**config.mk**
```make
export PLATFORM = ihp-sg13g2
export DESIGN_NAME = month_flat
export DESIGN_NICKNAME = d
export VERILOG_FILES = /design/src/rtl/calendar_pkg.sv /design/src/rtl/month_if.sv /design/src/rtl/month_days_lut.sv /design/src/rtl/month_display.sv /design/src/rtl/month.sv /design/src/flat_wrapper.sv
export SDC_FILE = /design/constraint.sdc
export NUM_CORES = 1
export LEC_CHECK = 0
export BUFFER_PORTS_ARGS = -buffer_cell sg13g2_buf_2
export CORE_AREA = 20 20 83 86
export CTS_CLUSTER_DIAMETER = 50
export DETAILED_ROUTE_END_ITERATION = 10
export DIE_AREA = 0 0 103 106
export GPL_TIMING_DRIVEN = 1
export PLACE_DENSITY = 0.56
export SLEW_MARGIN = 20
export SYNTH_ARGS = -nofsm -noshare
export SYNTH_HDL_FRONTEND = slang
export SYNTH_SLANG_ARGS = --single-unit
```
**constraint.sdc**
```tcl
create_clock -name clock -period 1.14 [get_ports clock]
set_clock_uncertainty 0.05 [all_clocks]
set_input_delay 0.057 -clock clock [delete_from_list [all_inputs] [get_ports clock]]
set_output_delay 0.057 -clock clock [all_outputs]
set_load 0.005 [all_outputs]
```
**src/rtl/calendar_pkg.sv**
```systemverilog
// Shared calendar definitions: month codes, days-per-month table, leap rule.
package calendar_pkg;

    localparam logic [1:0] SET_MONTH = 2'd2;
    localparam logic [3:0] MONTHS    = 4'd12;

    typedef enum logic [3:0] {
        JAN = 4'd1,  FEB = 4'd2,  MAR = 4'd3,  APR = 4'd4,
        MAY = 4'd5,  JUN = 4'd6,  JUL = 4'd7,  AUG = 4'd8,
        SEP = 4'd9,  OCT = 4'd10, NOV = 4'd11, DEC = 4'd12
    } month_e;

    // February entry is the common-year value; leap years override it.
    localparam logic [4:0] DAYS_IN_MONTH [1:12] = '{
        5'd31, 5'd28, 5'd31, 5'd30, 5'd31, 5'd30,
        5'd31, 5'd31, 5'd30, 5'd31, 5'd30, 5'd31
    };

    // Gregorian leap rule; year 0 is divisible by 400 and so counts as leap.
    function automatic logic is_leap(input logic [13:0] y);
        return ((y % 14'd4) == 14'd0) &&
               (((y % 14'd100) != 14'd0) || ((y % 14'd400) == 14'd0));
    endfunction

endpackage

```
**src/rtl/month_if.sv**
```systemverilog
// Bus between the month stage and its neighbours (keys, day/year stages, display).
interface month_if;
    logic        up;
    logic [1:0]  set;
    logic        day_carry;
    logic [13:0] year_count;
    logic [3:0]  month_count;
    logic        month_carry;
    logic [4:0]  day_case;
    logic [13:0] month_7seg;

    modport master (
        output up, set, day_carry, year_count,
        input  month_count, month_carry, day_case, month_7seg
    );

    modport slave (
        input  up, set, day_carry, year_count,
        output month_count, month_carry, day_case, month_7seg
    );
endinterface

```
**src/rtl/month_days_lut.sv**
```systemverilog
// Combinational days-in-month lookup. Out-of-range month codes fall back to 31.
module month_days_lut
    import calendar_pkg::*;
(
    input  logic [3:0] month,
    input  logic       leap,
    output logic [4:0] days
);

    // Table lookup with a February override in leap years
    always_comb begin
        days = 5'd31;
        if ((month >= JAN) && (month <= DEC)) begin
            if ((month == FEB) && leap) begin
                days = 5'd29;
            end else begin
                days = DAYS_IN_MONTH[month];
            end
        end else begin
            days = 5'd31;
        end
    end

endmodule

```
**src/rtl/month_display.sv**
```systemverilog
// Two-digit display helpers: binary to BCD and BCD to active-low 7-segment (gfedcba).
module binary_to_bcd_8bit (
    input  logic [7:0] bin_i,
    output logic [3:0] tens_o,
    output logic [3:0] units_o
);

    // Only two digits are displayed, so the hundreds place is dropped
    always_comb begin
        tens_o  = 4'((bin_i % 8'd100) / 8'd10);
        units_o = 4'(bin_i % 8'd10);
    end

endmodule

module bcd_to_7segment (
    input  logic [3:0] bcd_i,
    input  logic       blank_i,
    output logic [6:0] seg_o
);

    // Decode one digit; blank_i suppresses a leading zero, invalid codes go dark
    always_comb begin
        seg_o = 7'b1111111;
        if (blank_i && (bcd_i == 4'd0)) begin
            seg_o = 7'b1111111;
        end else begin
            case (bcd_i)
                4'd0:    seg_o = 7'b1000000;
                4'd1:    seg_o = 7'b1111001;
                4'd2:    seg_o = 7'b0100100;
                4'd3:    seg_o = 7'b0110000;
                4'd4:    seg_o = 7'b0011001;
                4'd5:    seg_o = 7'b0010010;
                4'd6:    seg_o = 7'b0000010;
                4'd7:    seg_o = 7'b1111000;
                4'd8:    seg_o = 7'b0000000;
                4'd9:    seg_o = 7'b0010000;
                default: seg_o = 7'b1111111;
            endcase
        end
    end

endmodule

```
**src/rtl/month.sv**
```systemverilog
// Month-of-year counter (1..12). Advances on a day_carry rise in run mode or an
// up rise in month-set mode, reports the month length and drives two 7-seg digits.
// Build option: define LEAP_YEAR_EN to apply the leap rule to February;
// otherwise February is always 28 days and year_count is not used.
module month
    import calendar_pkg::*;
(
    input  logic    clock,
    input  logic    reset,
    month_if.slave  bus
);

    logic       up_q;
    logic       day_carry_q;
    logic [3:0] month_count_q;
    logic [3:0] month_count_d;
    logic       month_carry_q;
    logic       month_carry_d;
    logic [4:0] day_case_q;
    logic [4:0] days_s;
    logic       leap_s;
    logic       adv_s;
    logic [3:0] tens_s;
    logic [3:0] units_s;
    logic [6:0] tens_seg_s;
    logic [6:0] units_seg_s;

    // Select the advance source from the set code and compute the next month
    always_comb begin
        adv_s         = 1'b0;
        month_count_d = month_count_q;
        month_carry_d = 1'b0;
        case (bus.set)
            2'b00:     adv_s = bus.day_carry & ~day_carry_q;
            SET_MONTH: adv_s = bus.up & ~up_q;
            default:   adv_s = 1'b0;
        endcase
        if (adv_s) begin
            if (month_count_q < MONTHS) begin
                month_count_d = month_count_q + 4'd1;
            end else begin
                month_count_d = JAN;
                // Only a calendar roll-over (not a manual set) carries into the year
                month_carry_d = (bus.set == 2'b00);
            end
        end else begin
            month_count_d = month_count_q;
        end
    end

`ifdef LEAP_YEAR_EN
    // February length depends on the current year
    always_comb begin
        leap_s = is_leap(bus.year_count);
    end
`else
    // February is fixed at 28 days in this build
    always_comb begin
        leap_s = 1'b0;
    end
`endif

    month_days_lut u_days (
        .month (month_count_q),
        .leap  (leap_s),
        .days  (days_s)
    );

    // State registers: edge-detect history, month counter, carry pulse, month length
    always_ff @(posedge clock or negedge reset) begin
        if (!reset) begin
            up_q          <= 1'b0;
            day_carry_q   <= 1'b0;
            month_count_q <= JAN;
            month_carry_q <= 1'b0;
            day_case_q    <= 5'd31;
        end else begin
            up_q          <= bus.up;
            day_carry_q   <= bus.day_carry;
            month_count_q <= month_count_d;
            month_carry_q <= month_carry_d;
            day_case_q    <= days_s;
        end
    end

    binary_to_bcd_8bit u_bcd (
        .bin_i   ({4'd0, month_count_q}),
        .tens_o  (tens_s),
        .units_o (units_s)
    );

    bcd_to_7segment u_seg_units (
        .bcd_i   (units_s),
        .blank_i (1'b0),
        .seg_o   (units_seg_s)
    );

    bcd_to_7segment u_seg_tens (
        .bcd_i   (tens_s),
        .blank_i (1'b1),
        .seg_o   (tens_seg_s)
    );

    assign bus.month_count = month_count_q;
    assign bus.month_carry = month_carry_q;
    assign bus.day_case    = day_case_q;
    assign bus.month_7seg  = {tens_seg_s, units_seg_s};

endmodule
```
**src/flat_wrapper.sv**
```systemverilog
// flat-port wrapper written by rule: the top's interface ports become plain ports
module month_flat import calendar_pkg::*;
  (clock, reset, bus_up, bus_set, bus_day_carry, bus_year_count, bus_month_count, bus_month_carry, bus_day_case, bus_month_7seg);
  month_if bus_i ();
  input  logic clock;
  input  logic reset;
  input wire logic [$bits(bus_i.up)-1:0] bus_up;
  input wire logic [$bits(bus_i.set)-1:0] bus_set;
  input wire logic [$bits(bus_i.day_carry)-1:0] bus_day_carry;
  input wire logic [$bits(bus_i.year_count)-1:0] bus_year_count;
  output wire logic [$bits(bus_i.month_count)-1:0] bus_month_count;
  output wire logic [$bits(bus_i.month_carry)-1:0] bus_month_carry;
  output wire logic [$bits(bus_i.day_case)-1:0] bus_day_case;
  output wire logic [$bits(bus_i.month_7seg)-1:0] bus_month_7seg;
  assign bus_i.up = bus_up;
  assign bus_i.set = bus_set;
  assign bus_i.day_carry = bus_day_carry;
  assign bus_i.year_count = bus_year_count;
  assign bus_month_count = bus_i.month_count;
  assign bus_month_carry = bus_i.month_carry;
  assign bus_day_case = bus_i.day_case;
  assign bus_month_7seg = bus_i.month_7seg;
  month u_core (.clock(clock), .reset(reset), .bus(bus_i));
endmodule
```
Word-level counts from Yosys, hierarchy flattened
Memories as Yosys holds them, arrays and structs flattened. Cells that the tools add are included.

Flip-flop bits (word level): 12. ROM bits: 304. Input port bits: 20. Output and inout bits: 24. Logic and storage cells: 33. Memories: 3.

Add/sub/neg operators: 1. Div/mod/pow operators: 3. Order comparisons: 4. Eq/ne operators: 1. Muxes and demuxes: 8. Bitwise logic cells: 5. Reduce and logical (&&, ||, !) cells: 3.

Memory list: (name not given) (depth 16, bits a word 7, read ports 1, clocked after memory_dff 0, write ports 0, RTL line month_display.sv:28) `case (bcd_i)`; (name not given) (depth 16, bits a word 7, read ports 1, clocked after memory_dff 0, write ports 0, RTL line month_display.sv:28); (name not given) (depth 16, bits a word 5, read ports 1, clocked after memory_dff 0, write ports 0, RTL line month_days_lut.sv:17) `days = DAYS_IN_MONTH[month];`.

Operator list (number): $mux W5 (3); $div A8 B4 Y8 const B (1); $mod A4 B4 Y8 const B (1); $mod A4 B7 Y8 const B (1); $mux W7 (1); $ge A5 B5 Y1 const B (1); $not A4 Y5 (1); $add A4 B1 Y4 const B (1); $ge A4 B1 Y1 const B (1); $le A4 B4 Y1 const B (1); $logic_not A4 Y1 (1); $lt A4 B4 Y1 const B (1); $mux W4 (1); $and A1 B1 Y1 (2); $eq A2 B2 Y1 const B (1); $logic_not A2 Y1 (1); $mux W1 (2); $not A1 Y1 (2); $pmux W1 S2 (1); $logic_and A1 B1 Y1 (1).

Logic depth before layout (Yosys ltp)
Gate-level depths: netlist of run 1.

Depth after elaboration: 5. Mapped depth: 5. Gate-level depth less buffers: 4.

By module
From an unflattened synthesis of run 1, not the netlist that was laid out.

Cells, all modules: 233. Area total of the unflattened synthesis: 2721.3 um^2.

Modules (own cells, without submodules): binary_to_bcd_8bit (times used 1, cells an instance 111, area each 1137.4 um^2, seq. area each 0.0 um^2); month (times used 1, cells an instance 49, area each 901.7 um^2, seq. area each 587.9 um^2); bcd_to_7segment at u_core.u_seg_tens (times used 1, cells an instance 34, area each 328.4 um^2, seq. area each 0.0 um^2); bcd_to_7segment at u_core.u_seg_units (times used 1, cells an instance 29, area each 264.9 um^2, seq. area each 0.0 um^2); month_days_lut (times used 1, cells an instance 10, area each 88.9 um^2, seq. area each 0.0 um^2).

Least setup slack after synthesis of run 1
Ideal clock, no wire load.

Path kind: register to output. Start point: reg u_core.month_count_q[1] (netlist: u_core.bus.month_count[1]). End point: out bus_month_7seg[1]. Arrival: 0.652 ns. Data required time: 1.033 ns. Slack: 0.381 ns. Stages on the path, launching flop included: 5. Path buffers: 0. Path through: dfrbpq_1 -> nor2b_2 -> nand2b_2 -> o21ai_1 -> and2_1.

Word-level cells in the longest chain between the ends: 2.

RTL lines: from (decl) (RTL line month.sv:15) `logic [3:0] month_count_q;`; from (signal assigned) (RTL line month.sv:80) `month_count_q <= month_count_d;`; $mod A4 B4 Y8 (RTL line month_display.sv:11) `units_o = 4'(bin_i % 8'd10);`; $mem_v2 Z16 W7; to (decl) (RTL line flat_wrapper.sv:14) `output wire logic [$bits(bus_i.month_7seg)-1:0] bus_month_7seg;`.

Every way passes these cells.

Final worst setup path of run 1
Ends and elaborated chain as after synthesis.

==> metrics.txt, run 1 <==
Metal2 global-route usage 7.82%; Seq cells post-synth 9; Setup TNS 0 ps; Post-DP Area 1170 um2; busiest grt layer Metal2; ant diodes 0; CP Capture Type primary output; initial antenna violation count 0; CP Launch Type flop; synthesized instance count 72; # resized after CTS 0; clock buffer depth 2; FMAX 961 MHz; clock transition at the registers of the reported paths 50 ps; Fillers 266; starting DRC count in detailed routing 40; CP arrival 930 ps; Num CTS Buffers 3; First-pass DRT Iterations 2; most frequent cells in the layout buf_2, o21ai_1, dfrbpq_1, tiehi; final setup vio count 0; syn_area_per_cell 14.2 um2; Hold WC Path Type primary input to flop; H-tree depth 1; mapped cell area 1020 um2; GR Util Metal3 4.34%; Routed Antenna Nets 0; Total Wirelength 2.22 mm; Core Box Area 3770 um2; Synth cell types 22; wire per inst 22.4 um; largest net degree at the start of global routing 9; total number of vias 487; sequential area share after synthesis 43.2%; Initial Utilization 27.1%; Detailed Place HPWL 1.79 mm; Area growth syn-to-layout 22.9%; GRT Total Usage 2.91%; CP max FO 5; Pleak 0.162 uW; num rows 16; grt ovf 0; max cap viols 0; Final Max Tran Viols 0; die height 106 um; RSZ-0062 raised after global routing false; Warnings, synthesis 1; Skew-Pair Late Insertion Delay 150 ps; max-fanout violation count 0; WS Path Type flop to primary output; Critical Path RT 1030 ps; minimum clock period 1040 ps; CTS root buffer buf_2; Finished Cell Area 1260 um2; most common cell after layout, fill and taps aside buf_2; outcome completed; FF-to-FF setup slack 260 ps; Final period util 91.2%; fraction of layout cells with a size suffix above 1 29.3%; vias per cell 4.92; clk sinks 9; IO Pins 44; GRT Metal4 Usage 0%; first-pass GRT wire length 3.41 mm; # nets final 120; Fin. Hold Viols 0; vias in the first global route 506; DRC 0; Die Area 10900 um2; GP Congestion 0.529; chip width 103 um; Slew @ Worst Pin 136 ps; Slew headroom 94.6%; Worst VDD drop 9.23 mV; CTS tree built; Buffers on Ports 21; cell area power density 1040 nW/um2; tap cells 0
[registers in the layout, summed over array words and instances, names as in the netlist]
name and cells:
u_core.up_q 1, u_core.bus.month_count 4, u_core.bus.month_carry 1, u_core.day_carry_q 1, u_core.bus.day_case 2
[routing by layer]
metal | share of wire [%] | routed length, um
Metal3 | 43 | 949
Metal2 | 57 | 1260
Metal5 | 0 | 0
Metal4 | 0.54 | 12
[cell usage after synthesis]
cell type / n / share of area (%)
o21ai_1: 13 / 12
buf_1: 9 / 6.4
dfrbpq_1: 9 / 43
nor2_1: 6 / 4.3
inv_1: 5 / 2.7
nand2b_1: 4 / 3.6
buf_4: 3 / 4.3
nand2_1: 3 / 2.1
nor2b_1: 3 / 2.7
a22oi_1: 2 / 2.1
and2_1: 2 / 1.8
nor2b_2: 2 / 2.5
nor4_1: 2 / 2.1
a21o_1: 1 / 1.2
a21oi_1: 1 / 0.89
buf_8: 1 / 2.3
nand2b_2: 1 / 1.4
nand3_1: 1 / 0.89
nor2_2: 1 / 1.1
nor3_1: 1 / 0.89
tiehi: 1 / 0.71
xor2_1: 1 / 1.4
[worst max-delay path, stage by stage (launching register included)]
cell	delay (ps)
dfrbpq_1	230
nor2b_2	180
nand2b_2	140
o21ai_1	60
and2_1	80
buf_2	80
[final cells by class]
class	instances	area (um2)	area share [%]
flip-flops and latches	9	441	35.1
multi-input cells	44	414	32.9
repair buffers	29	283	22.5
tie cells	8	58.1	4.62
clock buffers	3	27.2	2.17
inverters	5	27.2	2.17
clock inverters	1	5.44	0.434
[power by group]
part           total, uW  internal [uW]  switching [uW]
combinational        593            286             307
clock                118           54.7            62.8
sequential           595            539            56.2
[per-stage QoR]
| stage | hold WS, ps | std cells | util [%] | total power, uW | setup WS (ps) |
|---|---|---|---|---|---|
| finish | 37.1 | 99 | 33.3 | 1310 | 99.8 |
| global route | 39.1 | 99 | 33.3 | 1410 | 18.0 |
| CTS | 32.4 | 98 | 32.6 | 1320 | 56.7 |
| detailed placement | 104 | 92 | 30.9 | 1190 | 272 |
| global placement | 103 | 92 | 30.9 | 1180 | 293 |
| floorplan | 39.2 | 79 | - | 956 | 381 |
[what timing repair did]
action                                  in CTS  in global routing
hold buffers                                 2                  0
endpoints found under the setup margin       0                  2
hold endpoints to repair                     2                  0
setup buffers                                0                  1
[logic make-up after synthesis]
| family | after synthesis | synth area share (%) |
|---|---|---|
| AO/OA/AOI/OAI | 17 | 15.8 |
| buffers and inverters | 18 | 15.6 |
| other | 1 | 0.711 |
| flip-flops | 9 | 43.2 |
| XOR/XNOR | 1 | 1.42 |
| AND/OR/NAND/NOR | 26 | 23.3 |
[final timing paths]
kind	startpoint	end	depth (start not counted)
hold / removal	bus_set[0]	u_core.bus.month_carry	4
min in group asynchronous	reset	u_core.up_q	1
max in group asynchronous	reset	u_core.bus.month_count[3]	2
hold reg to reg	u_core.bus.month_count[1]	u_core.bus.month_count[1]	2
setup / recovery	u_core.bus.month_count[1]	bus_month_7seg[1]	5
setup reg to reg	u_core.bus.month_count[1]	u_core.bus.month_count[2]	5
(Power assumes the default switching activity.)
==> run 2: changes to the inputs <==
BUFFER_PORTS_ARGS = -buffer_cell sg13g2_buf_4   (was -buffer_cell sg13g2_buf_2)
==> metrics.txt, run 2 (synthesis results as in run 1) <==
Finished Cell Area 1350 um2 (was 1260 um2); setup bufs post-CTS 0 (unchanged); Pleak 0.157 uW (was 0.162 uW); CP arrival 1050 ps (was 930 ps); fraction of layout cells with a size suffix above 1 28.6% (was 29.3%); CTS root buffer buf_2 (unchanged); grt ovf 0 (unchanged); CTS Hold Bufs 2 (unchanged); Int Pwr 988 uW (was 880 uW); chip width 103 um (unchanged); Clock power frac 8.3% (was 9.0%); num rows 16 (unchanged); First-pass DRT Iterations 4 (was 2); Num CTS Buffers 3 (unchanged); final setup vio count 0 (unchanged); Worst R2R Path Depth 5 (unchanged); Crit path depth 6 (was 5); CP bufs+invs 2 (was 1); CP Launch Type primary input (was flop); H-tree depth 1 (unchanged); # resized after CTS 0 (unchanged); Crit path largest cell delay 360 ps (was 230 ps); Switching Power 428 uW (was 426 uW); total number of vias 473 (was 487); vias in the first global route 528 (was 506); wire per inst 21.9 um (was 22.4 um); GRT Total Usage 2.84% (was 2.91%); Final period util 93.9% (was 91.2%); initial antenna violation count 0 (unchanged); Final Max Tran Viols 0 (unchanged); Slew headroom 86.9% (was 94.6%); Worst path slowest cell dlygate4sd3_1 (was dfrbpq_1); CP Capture Type flop (was primary output); most frequent cells in the layout buf_4, o21ai_1, dfrbpq_1, tiehi (was buf_2, o21ai_1, dfrbpq_1, tiehi); Fin. Hold Viols 0 (unchanged); max reg flops 4 (unchanged); Hold WC Path Type primary input to asynchronous set/reset pin (was primary input to flop); cell area power density 1050 nW/um2 (was 1040 nW/um2); CP max FO 8 (was 5); GP Congestion 0.529 (about the same); Die Area 10900 um2 (unchanged); Comb pwr share 50.3% (was 45.4%); critical path, cell by cell dlygate4sd3_1 -> buf_4 -> nor2b_2 -> a22oi_1 -> nand2b_1 -> o21ai_1 (was nor2b_2 -> nand2b_2 -> o21ai_1 -> and2_1 -> buf_2); starting DRC count in detailed routing 26 (was 40); Core Box Area 3770 um2 (unchanged); minimum clock period 1070 ps (was 1040 ps); max cap viols 0 (unchanged); part of the power in registers 41.4% (was 45.6%); Buffers on Ports 21 (unchanged); Initial Utilization 27.1% (unchanged); FMAX 935 MHz (was 961 MHz); Setup TNS 0 ps (unchanged); Post-DP Area 1280 um2 (was 1170 um2); Critical Path RT 1120 ps (was 1030 ps); clk sinks 9 (unchanged); switching share of power 30.2% (was 32.6%); Routed Antenna Nets 0 (unchanged); Detailed Place HPWL 1.81 mm (was 1.79 mm); IO Pins 44 (unchanged); die height 106 um (unchanged); WS Path Type primary input to flop (was flop to primary output); Area growth syn-to-layout 31.8% (was 22.9%); # nets final 119 (was 120); first-pass GRT wire length 3.25 mm (was 3.41 mm); CP top delay family buffers and inverters (was simple AND/OR/NAND/NOR gates); outcome completed (unchanged); most common cell after layout, fill and taps aside buf_4 (was buf_2); Total Wirelength 2.14 mm (was 2.22 mm); vias per cell 4.83 (was 4.92); max-fanout violation count 0 (unchanged); tap cells 0 (unchanged); DRC 0 (unchanged); Slew @ Worst Pin 329 ps (was 136 ps); clock buffer depth 2 (unchanged); Skew-Pair Late Insertion Delay 150 ps (about the same); CTS tree built (unchanged); Worst VDD drop 5.64 mV (was 9.23 mV); clock transition at the registers of the reported paths 50 ps (about the same); largest net degree at the start of global routing 9 (unchanged); RSZ-0062 raised after global routing false (unchanged); ant diodes 0 (unchanged)
[run 2: cell types whose count changed in the layout (fill, tap and decap cells not counted), sizes merged]
cell,delta
buf,-1
[run 2: cell type report]
type                       count  area, um2
fill                         261       2430
sequential                     9        441
multi-input combinational     44        414
timing repair buffer          28        374
tie                            8       58.1
clock buffer                   3       27.2
inverter                       5       27.2
clock inverter                 1       5.44
[run 2: layer usage]
metal	track usage [%]	vias to the layer above	routed length, um
Metal2	6.90	199	1180
Metal1	-	274	-
Metal4	0	0	0
Metal3	4.77	0	963
Metal5	0	-	0
[run 2: worst reg2reg max path: stages (launching register included)]
cell and delay (ps):
dfrbpq_1 230, buf_1 140, nor2b_1 140, nor2_1 50, o21ai_1 90, o21ai_1 60
[run 2: worst paths after layout]
path                                              to                       from  slack, ps
setup / recovery           u_core.bus.month_count[2]              bus_day_carry         70
max in group asynchronous  u_core.bus.month_count[3]                      reset        800
hold reg to reg               u_core.bus.day_case[0]  u_core.bus.month_count[0]        270
min in group clock            u_core.bus.month_carry                 bus_set[0]         50
hold / removal                           u_core.up_q                      reset         40
setup reg to reg           u_core.bus.month_count[2]  u_core.bus.month_count[1]        240
[run 2: power by group through the flow]
stage                     Sequential [uW]  Combinational [uW]  Clock, uW
final                                 587                 713        117
after global routing                  598                 793        136
after CTS                             587                 732        123
after detailed placement              594                 724          0
after global placement                594                 713          0
after floorplan                       581                 375          0
[run 2: per-stage QoR]
step	hold WS (ps)	setup WS [ps]	utilization [%]	total power (uW)	std cells
2_1_floorplan	39.2	381	-	956	79
6_report	44.9	70.1	35.7	1420	98
3_3_place_gp	101	276	33.9	1310	92
3_5_place_dp	102	261	33.9	1320	92
5_1_grt	28.3	8.46	35.7	1530	98
4_1_cts	37.3	70.3	35.7	1440	98
==> run 3: changes to the inputs <==
PLACE_DENSITY = 0.58   (was 0.56)
RECOVER_POWER = 25   (was not set)
==> metrics.txt, run 3 (synthesis results as in run 1) <==
Initial Utilization 27.1% (unchanged); CTS root buffer buf_2 (unchanged); Clock power frac 8.6% (was 8.3%); minimum clock period 1030 ps (was 1070 ps); switching share of power 31.0% (was 30.2%); Num CTS Buffers 3 (unchanged); starting DRC count in detailed routing 31 (was 26); H-tree depth 1 (unchanged); GP Congestion 0.528 (was 0.529); Fin. Hold Viols 0 (unchanged); Comb pwr share 50.2% (was 50.3%); wire per inst 23.9 um (was 21.9 um); Die Area 10900 um2 (unchanged); Slew headroom 93.0% (was 86.9%); DRC 0 (unchanged); Final Max Tran Viols 0 (unchanged); most common cell after layout, fill and taps aside buf_4 (unchanged); part of the power in registers 41.2% (was 41.4%); final hold slack 49.2 ps (was 44.9 ps); Worst VDD drop 2.79 mV (was 5.64 mV); # nets final 120 (was 119); Core Box Area 3770 um2 (unchanged); Skew-Pair Late Insertion Delay 160 ps (was 150 ps); FMAX 970 MHz (was 935 MHz); GRT Total Usage 3.16% (was 2.84%); cell area power density 1050 nW/um2 (about the same); first-pass GRT wire length 3.61 mm (was 3.25 mm); Final period util 90.5% (was 93.9%); tap cells 0 (unchanged); CP Launch Type flop (was primary input); # resized after CTS 0 (unchanged); Placed Instances 92 (unchanged); fraction of layout cells with a size suffix above 1 28.3% (was 28.6%); First-pass DRT Iterations 4 (unchanged); DP Worst Slack 247 ps (was 261 ps); Setup TNS 0 ps (unchanged); WS Path Type flop to primary output (was primary input to flop); outcome completed (unchanged); final non-filler cell total 99 (was 98); clock transition at the registers of the reported paths 50 ps (about the same); num rows 16 (unchanged); clock buffer depth 2 (unchanged); Detailed Place HPWL 1.91 mm (was 1.81 mm); vias per cell 5.29 (was 4.83); Buffers on Ports 21 (unchanged); Switching Power 444 uW (was 428 uW); CP arrival 920 ps (was 1050 ps); CP Capture Type primary output (was flop); clk sinks 9 (unchanged); Routed Antenna Nets 0 (unchanged); RSZ-0062 raised after global routing false (unchanged); Hold WC Path Type primary input to flop (was primary input to asynchronous set/reset pin); vias in the first global route 523 (was 528); initial antenna violation count 0 (unchanged); Area growth syn-to-layout 33.4% (was 31.8%); Critical Path RT 1030 ps (was 1120 ps); max reg flops 4 (unchanged); grt ovf 0 (unchanged); max cap viols 0 (unchanged); CP max FO 7 (was 8); CTS tree built (unchanged); Slew @ Worst Pin 177 ps (was 329 ps); Worst Slack Setup Final 109 ps (was 70.1 ps); largest net degree at the start of global routing 9 (unchanged); Finished Core Util 36.1% (was 35.7%); die height 106 um (unchanged); final setup vio count 0 (unchanged); total number of vias 524 (was 473); chip width 103 um (unchanged); ant diodes 0 (unchanged); Int Pwr 990 uW (was 988 uW); max-fanout violation count 0 (unchanged); Pleak 0.153 uW (was 0.157 uW); Total Wirelength 2.37 mm (was 2.14 mm); most frequent cells in the layout buf_4, o21ai_1, dfrbpq_1, tiehi (unchanged); IO Pins 44 (unchanged)
==> run 3: cell type report <==
type                    instances  area [um2]
clock inverters                 1        5.44
multi-input cells              44         414
flip-flops and latches          9         441
inverters                       5        27.2
fillers                       269        2410
clock buffers                   3        27.2
tie cells                       8        58.1
repair buffers                 29         390
==> run 3: what timing repair did <==
item                                   CTS  global route
setup buffers                            0             1
hold buffers                             2             0
endpoints found under the hold margin    2             0
setup endpoints to repair                0             2
==> run 3: final timing paths <==
kind	startpoint	end	slack (ps)	cells past startpoint
min in group asynchronous	reset	u_core.bus.month_carry	80	1
worst max-delay path	u_core.bus.month_count[0]	bus_month_7seg[3]	110	4
worst min-delay path	bus_set[0]	u_core.bus.month_carry	50	4
worst max register to register	u_core.bus.month_count[1]	u_core.bus.month_count[3]	250	4
max in group asynchronous	reset	u_core.bus.month_count[0]	710	2
worst min register to register	u_core.bus.month_count[0]	u_core.bus.day_case[0]	330	1
==> run 3: worst max-delay path, stage by stage, from the launching register on <==
cell and delay [ps]:
dfrbpq_1 260, buf_1 160, xor2_1 100, o21ai_1 120, buf_4 120
==> run 3: stage by stage <==
step | total power (uW) | instance area [um2]
floorplan | 956 | 1070
global placement | 1310 | 1280
detailed placement | 1320 | 1280
CTS | 1450 | 1350
global route | 1540 | 1360
finish | 1430 | 1360
==> run 3: power groups by stage <==
stage	combinational (uW)	sequential, uW	clock, uW
3_3_place_gp	709	596	0
2_1_floorplan	375	581	0
4_1_cts	729	592	129
3_5_place_dp	721	599	0
6_report	720	591	123
5_1_grt	799	598	141
==> run 3: metal layers <==
| layer | share of wire, % | wire, um | track usage (%) | up-vias |
|---|---|---|---|---|
| Metal2 | 50 | 1190 | 7.95 | 247 |
| Metal1 | - | - | - | 277 |
| Metal3 | 50 | 1180 | 5.10 | 0 |
| Metal5 | 0 | 0 | 0 | - |
| Metal4 | 0 | 0 | 0 | 0 |
